===== src/rtl/bcd_countdown_timer.sv =====
// MM:SS BCD countdown core with one-second prescaler.
// Drives four BCD digits, a per-decrement tick and a sticky done flag.
module bcd_countdown_timer #(
   parameter int TICK_DIV     = 50000000,
   parameter int MAX_MIN_TENS = 9
) (
   input  logic       clk,
   input  logic       reset,
   input  logic       load,
   input  logic       start,
   input  logic       pause,
   input  logic [3:0] set_min_tens,
   input  logic [3:0] set_min_ones,
   input  logic [3:0] set_sec_tens,
   input  logic [3:0] set_sec_ones,
   output logic [3:0] min_tens,
   output logic [3:0] min_ones,
   output logic [3:0] sec_tens,
   output logic [3:0] sec_ones,
   output logic       running,
   output logic       done,
   output logic       tick
);

   localparam int PW = $clog2(TICK_DIV);
   localparam logic [PW-1:0] PRE_LAST = PW'(TICK_DIV - 1);
   localparam logic [3:0] MT_MAX = 4'(MAX_MIN_TENS);

   typedef enum logic [1:0] {
      S_IDLE,
      S_RUN,
      S_PAUSED,
      S_DONE
   } state_t;

   state_t        r_state;
   logic [PW-1:0] r_pre;
   logic [3:0]    r_mt;
   logic [3:0]    r_mo;
   logic [3:0]    r_st;
   logic [3:0]    r_so;
   logic          r_running;
   logic          r_done;
   logic          r_tick;

   logic [3:0] w_ld_mt;
   logic [3:0] w_ld_mo;
   logic [3:0] w_ld_st;
   logic [3:0] w_ld_so;
   logic [3:0] w_mt_n;
   logic [3:0] w_mo_n;
   logic [3:0] w_st_n;
   logic [3:0] w_so_n;
   logic       w_so_b;
   logic       w_st_b;
   logic       w_mo_b;
   logic       w_zero;
   logic       w_dec_zero;
   logic       w_wrap;

   // Clamp preset digits so the counter only ever holds legal BCD
   always_comb begin
      w_ld_mt = (set_min_tens > MT_MAX) ? MT_MAX : set_min_tens;
      w_ld_mo = (set_min_ones > 4'd9) ? 4'd9 : set_min_ones;
      w_ld_st = (set_sec_tens > 4'd5) ? 4'd5 : set_sec_tens;
      w_ld_so = (set_sec_ones > 4'd9) ? 4'd9 : set_sec_ones;
   end

   // BCD borrow chain: value one second below the current digits
   always_comb begin
      w_so_b = (r_so == 4'd0);
      w_so_n = w_so_b ? 4'd9 : r_so - 4'd1;
      w_st_b = w_so_b && (r_st == 4'd0);
      w_st_n = r_st;
      if (w_so_b) begin
         w_st_n = (r_st == 4'd0) ? 4'd5 : r_st - 4'd1;
      end
      w_mo_b = w_st_b && (r_mo == 4'd0);
      w_mo_n = r_mo;
      if (w_st_b) begin
         w_mo_n = (r_mo == 4'd0) ? 4'd9 : r_mo - 4'd1;
      end
      w_mt_n = w_mo_b ? r_mt - 4'd1 : r_mt;
      w_zero = (r_mt == 4'd0) && (r_mo == 4'd0) &&
               (r_st == 4'd0) && (r_so == 4'd0);
      w_dec_zero = (w_mt_n == 4'd0) && (w_mo_n == 4'd0) &&
                   (w_st_n == 4'd0) && (w_so_n == 4'd0);
      w_wrap = (r_pre == PRE_LAST);
   end

   // Control FSM, prescaler and digit registers
   always_ff @(posedge clk) begin
      if (reset) begin
         r_state   <= S_IDLE;
         r_pre     <= '0;
         r_mt      <= 4'd0;
         r_mo      <= 4'd0;
         r_st      <= 4'd0;
         r_so      <= 4'd0;
         r_running <= 1'b0;
         r_done    <= 1'b0;
         r_tick    <= 1'b0;
      end else begin
         r_tick <= 1'b0;
         if (load) begin
            r_mt      <= w_ld_mt;
            r_mo      <= w_ld_mo;
            r_st      <= w_ld_st;
            r_so      <= w_ld_so;
            r_pre     <= '0;
            r_state   <= S_IDLE;
            r_running <= 1'b0;
            r_done    <= 1'b0;
         end else begin
            unique case (r_state)
               S_IDLE: begin
                  if (start) begin
                     r_pre <= '0;
                     if (w_zero) begin
                        r_state <= S_DONE;
                        r_done  <= 1'b1;
                     end else begin
                        r_state   <= S_RUN;
                        r_running <= 1'b1;
                     end
                  end
               end
               S_PAUSED: begin
                  // Resume keeps the partial second already counted
                  if (start) begin
                     if (w_zero) begin
                        r_state <= S_DONE;
                        r_done  <= 1'b1;
                     end else begin
                        r_state   <= S_RUN;
                        r_running <= 1'b1;
                     end
                  end
               end
               S_RUN: begin
                  if (pause) begin
                     r_state   <= S_PAUSED;
                     r_running <= 1'b0;
                  end else if (w_wrap) begin
                     r_pre  <= '0;
                     r_tick <= 1'b1;
                     r_mt   <= w_mt_n;
                     r_mo   <= w_mo_n;
                     r_st   <= w_st_n;
                     r_so   <= w_so_n;
                     if (w_dec_zero) begin
                        r_state   <= S_DONE;
                        r_running <= 1'b0;
                        r_done    <= 1'b1;
                     end
                  end else begin
                     r_pre <= r_pre + 1'b1;
                  end
               end
               S_DONE: begin
                  r_pre <= '0;
               end
            endcase
         end
      end
   end

   assign min_tens = r_mt;
   assign min_ones = r_mo;
   assign sec_tens = r_st;
   assign sec_ones = r_so;
   assign running  = r_running;
   assign done     = r_done;
   assign tick     = r_tick;

endmodule


===== config.mk =====
export PLATFORM = asap7
export DESIGN_NAME = bcd_countdown_timer
export DESIGN_NICKNAME = d
export VERILOG_FILES = /design/src/rtl/bcd_countdown_timer.sv
export SDC_FILE = /design/constraint.sdc
export NUM_CORES = 1
export LEC_CHECK = 0
export ABC_AREA = 0
export ABC_CLOCK_PERIOD_IN_PS = 340
export BUFFER_PORTS_ARGS = -buffer_cell BUFx2_ASAP7_75t_R
export CORE_MARGIN = 1.5
export CORE_UTILIZATION = 35
export CORNER = TC
export CTS_CLUSTER_DIAMETER = 30
export CTS_CLUSTER_SIZE = 10
export DETAILED_ROUTE_END_ITERATION = 7
export GPL_TIMING_DRIVEN = 0
export PLACE_DENSITY = 0.63
export SLEW_MARGIN = 5
export SYNTH_ARGS = -nofsm -noshare
export SYNTH_HDL_FRONTEND = slang
export SYNTH_SLANG_ARGS = --single-unit

===== constraint.sdc =====
# times in ps, capacitances in fF
create_clock -name clk -period 340 [get_ports clk]
set_input_delay 34 -clock clk [delete_from_list [all_inputs] [get_ports clk]]
set_output_delay 34 -clock clk [all_outputs]
set_load 0.5 [all_outputs]

Word level (Yosys, flattened, before mapping) --
Index checks and enable logic that the tools add are counted.
Word-level totals: logic and storage cells 111, memories 0, bits in read-only memories 0, bits of input ports 21, bits in writable memories 0, bits in latches 0, flip-flop bits (word level) 47
Cells by class: multipliers 0, mux-type cells 49, reductions and logical operators 29, equality and inequality tests 14, divide/modulo/power cells 0, add/sub/neg operators 5, bitwise operators 1, shifts and indexed selects 0, order comparisons 4
Operators with widths (count):
- 4-bit 2-to-1 mux | 26
- 26-bit 2-to-1 mux | 3
- 26-bit case mux with 3 select lines | 1
- 4-bit zero test | 8
- 26-bit by 1-bit adder with 26-bit output (second input constant) | 1
- 26-bit == test (second input constant) | 1
- 4-bit by 1-bit subtractor with 4-bit output (second input constant) | 4
- 4-bit greater-than comparator (second input constant) | 3
- 2-bit != test (second input constant) | 6
- 1-bit 2-to-1 mux | 11
- 2-bit 2-to-1 mux | 5
- 1-bit logical AND | 8
- 3-bit != test (second input constant) | 2
- 3-bit AND reduction | 2
- 6-bit AND reduction | 1
- 2-bit nonzero test | 3
- 5-bit AND reduction | 1
- 2-bit == test (second input constant) | 2
- 4-bit by 3-bit greater-than comparator with 1-bit output (second input constant) | 1
- 2-bit by 1-bit != test with 1-bit output (second input constant) | 2
- 1-bit case mux with 2 select lines | 2
- 2-bit case mux with 2 select lines | 1
- 4-bit AND reduction | 1
- 2-bit OR reduction | 2
- 5 further kinds | 5

Longest topological paths before layout --
Gate-level depths: netlist of run 1.
word-level depth 12, mapped depth 9

Least setup slack after synthesis of run 1 --
Ideal clock, no wire load.
kind flip-flop to flip-flop, start point register r_pre[0], end point register r_pre[25], clock period less this slack 374.6 ps, arrival time 357.3 ps, data required time 322.7 ps, buffers on the path 1, stages on the path, launching flop included 9, path slack -34.6 ps, setup time 17.3 ps, cells stage by stage DFFHQNx1 OR4x1 OR3x1 OR4x2 OR5x1 BUFx6f OR3x1 XOR2x2 AND2x2
On the way: word-level cells in the longest chain between the ends 4, elaborated cells between the ends (all ways) 5, those cells by class add/sub: 1; eq/ne: 1; mux: 3
RTL lines:
- from (decl) | RTL line 37 | logic [PW-1:0] r_pre;
- from (signal assigned) | RTL line 157 | r_pre <= r_pre + 1'b1;
- 26-bit by 1-bit adder with 26-bit output / 26-bit == test (equally long branches) | RTL line 157, 88
- 26-bit 2-to-1 mux (*) | RTL line 144 | end else if (w_wrap) begin
- 26-bit 2-to-1 mux (*) | RTL line 141 | if (pause) begin
- 26-bit case mux with 3 select lines (*) | RTL line 115 | unique case (r_state)
Every way passes the cells marked *; elsewhere a longest branch is shown, timed or not. The select of a mux whose other input is x is not followed. A chain may end at the register's enable or synchronous reset.

Worst setup path in the final report of run 1 --
start point register r_pre[2], end point register r_pre[25]
Same word-level chain as after synthesis.

==> run metrics, run 1 <==
status=finished with violations; failing checks=setup timing; Vias=between 2k and 3k; logic gate share of total power=0.180; async set-or-reset flop fraction in the synthesized netlist=0; Mapped Cells=312; unrepaired setup endpoints after global routing=true; placed inst area=between 40 and 50 sq um; H-tree Lvls=2; grt total ovfl=0; DP HPWL=578.8 um; WL/cell=1.680 um; Most Frequent Cell on Critical Path=OR3x1; syn_area_per_cell=about 0.12 sq um; number of diodes=0; Req. time, crit path=388 ps; measured slew at the worst slew-check pin=between 60 and 70 ps; Int Power=between 0.2 and 0.3 mW; core box area=about 110 sq um; clock share of power=0.320; Final Cell Area=48.42 sq um; vias in the first global route=between 2k and 3k; slowest stage delay, CP=between 70 and 80 ps; Clock Tree Buf Depth=2; top cells by area, synth=DFFHQNx1, AND3x1, NAND2x1; Distinct cells, synth=27; Final WS setup=-12.76 ps; top_reg_cell synth=DFFHQNx1; register bit count reported by yosys=47; Rel. slew slack=0.7931; Mapped Nets=roughly 330; Rows=38; I/O pins=40; Yosys top cell by area=DFFHQNx1; minimum clock period=352.8 ps; via density per instance=~6.3; Synth top area share=0.3558; Pleak=roughly 46 nW; Clk pin slew, worst setup/hold paths=45 ps; 1st-iter DRT viols=60; RePlAce Congestion=~0.52; drt drc=0; CTS sink count=47; Critical Path Sink Type=flop; CP arrival=~400 ps; Hold WC Path Type=in -> reg; IO buf count=39; Layout area overhead=25.70%; Die H=around 13 um; Synth top cells by count=DFFHQNx1, AND3x1, INVx1, NAND2x1, AND2x2; Final Total Pwr=~0.34 mW; Util after Layout=0.4505; GRT Util Overall=0.05293; startpoint types=flop; Psw=0.08818 mW; share of cells above drive strength 1=0.4293; DRT Wirelength=793 um; Root Driver=BUFx2; worst path cell trace=OR3x1 -> OR3x1 -> OR4x2 -> OR5x1 -> BUFx6f -> OR3x1 -> XOR2x2 -> AND2x2; DP Cell Count=roughly 430; critical path peak fanout=5; register area=about 14 sq um; Seq/Total Area, Yosys=0.3558; die width=around 13 um; Final Max Tran Viols=0; Filler Cells Inserted=between 500 and 600; number of warnings issued by yosys=1; clock latency at the later pin of the worst-skew pair=58 ps; area of the mapped netlist=between 30 and 40 sq um; DR pass1 iterations=3; top-count cell post-synth=DFFHQNx1; final period utilization=1.038; Final Skew=between 6 and 7 ps; Max Clk Rate=approximately 2.8 GHz; Fin. Hold Viols=0; Setup TNS Final=-27.16 ps; Cell Count, Final, Fillers Out=472; final hold slack=6.709 ps; maximum VDD drop=~2800 uV; largest net degree at the start of global routing=15; # setup viols final=3; first-pass GRT wire length=around 1300 um; Crit Path Category=reg -> reg; Initial Util=0.3584; DRT antenna net count=0; Reg power frac=0.501; Place WS=-48.57 ps; TritonCTS Buffers=5; Max-Cap Viols=0; Switching Share=0.2572; CP max stage cell=DFFHQNx1; CTS tree=done; power per cell area=7080 mW/mm^2; final net count=between 400 and 500; multi-input logic area=22.99 sq um; Die ar.=~180 sq um
[cells in the final DEF (no fill, tap or decap), types with 2 or more instances in the layout]
cell      instances
OR3x1            17
OR4x2             2
AND4x1            9
NOR2x1           10
OA211x2          11
AOI21x1           7
DFFHQNx2          2
BUFx4f            2
AND3x1           32
DFFHQNx1         45
XNOR2x2          10
OR5x1             3
BUFx6f            3
XOR2x2            6
BUFx2            53
OAI21x1           5
AO21x1           17
AND5x2            2
OA21x2           13
OR2x2             9
INVx1            33
AO221x1           4
BUFx3            35
AOI211x1          2
NAND2x1          28
AND5x1            2
AND2x2           18
OR4x1            10
[worst max-delay path: cells and delay by family, from the launching register on]
family	cells	cell delay, ps
xor+xnor	1	35
buf+inv	1	22
flops	1	73
simple gates	6	213
[routing by layer]
| layer | routed length, um | track usage | up-vias | share of wire |
|---|---|---|---|---|
| M2 | 328 | 0.1131 | 1594 | 0.41 |
| M1 | - | - | 1253 | - |
| M3 | 391 | 0.1110 | 119 | 0.49 |
| M5 | 16 | 0.01168 | 0 | 0.020 |
| M4 | 56 | 0.02055 | 22 | 0.071 |
| M7 | 0 | 0 | - | 0 |
| M6 | 0 | 0 | 0 | 0 |
[area by class of cell]
type                            count  share of cell area
Tap cell                           76             0.04577
Sequential cell                    47              0.2837
Buffer                             10             0.01686
Inverter                           33             0.02981
Clock buffer                        8             0.02138
Multi-Input combinational cell    222              0.4749
Timing Repair Buffer               76              0.1277
[kinds of logic (layout without fill, tap and decap cells)]
logic type,Yosys count,in the layout,share of synthesized area
buffers and inverters,43,127,0.05829
and+or+nand+nor,147,147,0.3524
DFF,47,47,0.3558
xor gates and xnor gates,16,16,0.06662
AOI/OAI and AO/OA,59,59,0.1669
[registers in the layout, indices dropped and copies added, names as in the netlist]
| register | flops |
|---|---|
| tick | 1 |
| min_ones | 4 |
| running | 1 |
| sec_tens | 4 |
| sec_ones | 4 |
| done | 1 |
| r_pre | 26 |
| min_tens | 4 |
| r_state | 2 |
[power by group through the flow]
stage	Combinational, mW	Sequential, mW	Clock, mW
after floorplan	0.0413	0.179	0
after global placement	0.0549	0.181	0
after detailed placement	0.0550	0.181	0
after CTS	0.0609	0.172	0.111
after global routing	0.0649	0.172	0.114
final	0.0616	0.172	0.110
[path summary, 6_finish.rpt]
kind / start / end / slack [ps] / cells past startpoint
max: r_pre[2] / r_pre[25] / -13 / 8
min: reset / sec_tens[0] / 7 / 3
max reg2reg: r_pre[2] / r_pre[25] / -13 / 8
min reg2reg: r_pre[15] / r_pre[15] / 64 / 2
[what timing repair did]
action                     in CTS  in global routing
pin swaps                      15                 10
setup buffers                  30                  6
hold endpoints to repair        2                  0
setup endpoints to repair      18                  7
cloned                          0                  0
resized for setup               5                  3
hold buffers                    1                  0
No activity file was read; power rests on OpenSTA's default activity.
==> run 2: changes to the inputs <==
--- a/config.mk
+++ b/config.mk
@@ -11,6 +11,7 @@
 export CORE_MARGIN = 1.5
 export CORE_UTILIZATION = 35
 export CORNER = TC
+export CTS_BUF_LIST = BUFx4_ASAP7_75t_R BUFx8_ASAP7_75t_R
 export CTS_CLUSTER_DIAMETER = 30
 export CTS_CLUSTER_SIZE = 10
 export DETAILED_ROUTE_END_ITERATION = 7
==> run 2 against run 1 <==
The run still ends with setup timing unresolved. Routed wire length up 0.38%. Power is 1.5% lower. Hold slack improved by 1.1 ps. Non-clock buffer count grew 1. First-iteration DRC count grew 1.7%. Sequential cell count did not move. Clock skew shrank 2.3 ps. Clock-buffer cell count down 1. Critical path depth unchanged. Critical endpoint unchanged.
==> run metrics, run 2 (same netlist as run 1, synthesis figures left out) <==
CP arrival=398 ps (-3 ps); DP HPWL=578.8 um (unchanged); status=finished with violations; Final Max Tran Viols=0 (unchanged); power per cell area=6973 mW/mm^2 (-1.5%); WL/cell=1.683 um (+0.17%); final net count=417 (+0.24%); Max-Cap Viols=0 (unchanged); Worst R2R End=r_pre[25]; Initial Util=0.3584 (unchanged); Die H=13.49 um (unchanged); Final WS setup=-9.668 ps (+3.093 ps); Root Driver=BUFx4; Switching Share=0.2615 (+0.004255); DR pass1 iterations=3 (unchanged); crit path capture=r_pre[25]; Vias=2967 (-0.70%); most common cell after layout, fill and taps aside=BUFx2; 1st-iter DRT viols=61 (+1.7%); Clock Tree Buf Depth=2 (unchanged); Pleak=45.72 nW (-0.38%); share of cells above drive strength 1=0.4307 (+0.001438); # setup viols final=3 (unchanged); Critical Path Sink Type=flop; Reg power frac=0.510 (+0.009); I/O pins=40 (unchanged); die width=13.49 um (unchanged); logic gate share of total power=0.187 (+0.007); Die ar.=182.0 sq um (unchanged); Fin. Hold Viols=0 (unchanged); crit path launch=r_pre[2]; Final Cell Area=48.43 sq um (about the same); Int Power=0.2494 mW (-2.0%); IO buf count=39 (unchanged); Rows=38 (unchanged); final period utilization=1.028 (-0.009098); first-pass GRT wire length=1273 um (-0.86%); Req. time, crit path=388 ps (about the same); TritonCTS Buffers=5 (unchanged); number of diodes=0 (unchanged); critical path peak fanout=5 (unchanged); Final Skew=4.058 ps (-2.286 ps); Biggest register=r_pre; CTS tree=done; failing checks=setup timing; Util after Layout=0.4506 (about the same); Worst R2R Path Depth=8 (unchanged); startpoint types=flop; DRT antenna net count=0 (unchanged); RePlAce Congestion=0.5166 (unchanged); DRT Wirelength=796 um (+0.38%); Hold WC Path Type=in -> reg; maximum VDD drop=2358 uV (-15%); Rel. slew slack=0.7926 (about the same); vias in the first global route=2819 (-0.60%); core box area=107.5 sq um (unchanged); Psw=0.08832 mW (+0.15%); GRT Util Overall=0.05250 (-0.0004207); clock share of power=0.303 (-0.017); H-tree Lvls=2 (unchanged); via density per instance=6.273 (-0.91%); measured slew at the worst slew-check pin=66.36 ps (+0.1406 ps); unrepaired setup endpoints after global routing=true; drt drc=0 (unchanged); grt total ovfl=0 (unchanged); Max Clk Rate=2.860 GHz (+0.88%); minimum clock period=349.7 ps (-3.093 ps); Crit Path Category=reg -> reg; largest net degree at the start of global routing=15 (unchanged); reg-to-reg setup timing slack=-10 ps (+3 ps); Clk pin slew, worst setup/hold paths=27 ps (-18 ps); RR Startpoint=r_pre[2]; clock latency at the later pin of the worst-skew pair=58 ps (about the same); placed inst area=43.94 sq um (unchanged); commonest non-fill, non-tap cells in the layout=BUFx2, DFFHQNx1, BUFx3; Layout area overhead=25.74% (about the same); CTS sink count=47 (unchanged); max reg flops=26 (unchanged)
run 2: cell types whose count changed in the layout (fill, tap and decap cells not counted):
cell,change
BUFx24,-1
BUFx4,+5
BUFx4f,-2
INVx4,+1
BUFx2,-6
BUFx8,+2
BUFx3,+2
run 2: what timing repair did:
item | in CTS | in global routing
pin swaps | 12 | 8
setup buffers | 29 | 8
resized for setup | 5 | 4
cloned | 0 | 0
hold endpoints to repair | 2 | 0
hold buffers | 1 | 0
setup endpoints to repair | 15 | 7
run 2: per-layer routing:
layer	wire length, um	global-route usage	vias to the layer above
M2	327	0.1125	1565
M3	391	0.1096	123
M7	0	0	-
M4	58	0.02055	24
M1	-	-	1255
M6	0	0	0
M5	18	0.01168	0
run 2: layout make-up:
| class | count | area [sq um] |
|---|---|---|
| buffer | 10 | 0.8311 |
| clock buffer | 7 | 0.8602 |
| clock inverter | 1 | 0.08748 |
| fill | 570 | 59.05 |
| inverter | 33 | 1.443 |
| multi-input combinational | 222 | 22.99 |
| sequential | 47 | 13.73 |
| tap | 76 | 2.216 |
| timing repair buffer | 77 | 6.269 |
run 2: worst min-delay path by stage:
stage,endpoint,cells after the start,slack [ps],from
after floorplan,sec_tens[0],1,29,reset
final,sec_ones[1],3,8,reset
after global placement,sec_tens[0],2,59,reset
after detailed placement,sec_tens[0],2,59,reset
after CTS,sec_ones[1],3,8,reset
after global routing,sec_ones[2],3,9,set_sec_ones[2]
run 2: per-stage QoR:
step | worst slack [ps] | hold slack, ps | total power, mW | cells | TNS, ps
after floorplan | -34.33 | 28.71 | 0.2207 | 312 | -100.8
after global placement | -48.13 | 58.91 | 0.2355 | 427 | -244.0
after detailed placement | -48.57 | 59.32 | 0.2356 | 427 | -250.9
after CTS | -10.83 | 7.724 | 0.3364 | 465 | -18.39
after global routing | -18.30 | 9.048 | 0.3463 | 473 | -58.83
final | -9.668 | 7.809 | 0.3377 | 473 | -19.21
run 2: worst max-delay path: stages, from the launching register on:
cell      delay, ps
DFFHQNx1         68
OR3x1            38
OR3x1            34
OR4x2            48
OR5x1            42
BUFx6f           22
OR3x1            32
XOR2x2           35
AND2x2           19
run 2: power by group through the flow:
| stage | Combinational (mW) | Clock, mW | Sequential, mW |
|---|---|---|---|
| global route | 0.0665 | 0.107 | 0.173 |
| finish | 0.0631 | 0.102 | 0.172 |
| global placement | 0.0549 | 0 | 0.181 |
| detailed placement | 0.0550 | 0 | 0.181 |
| floorplan | 0.0413 | 0 | 0.179 |
| CTS | 0.0608 | 0.103 | 0.172 |
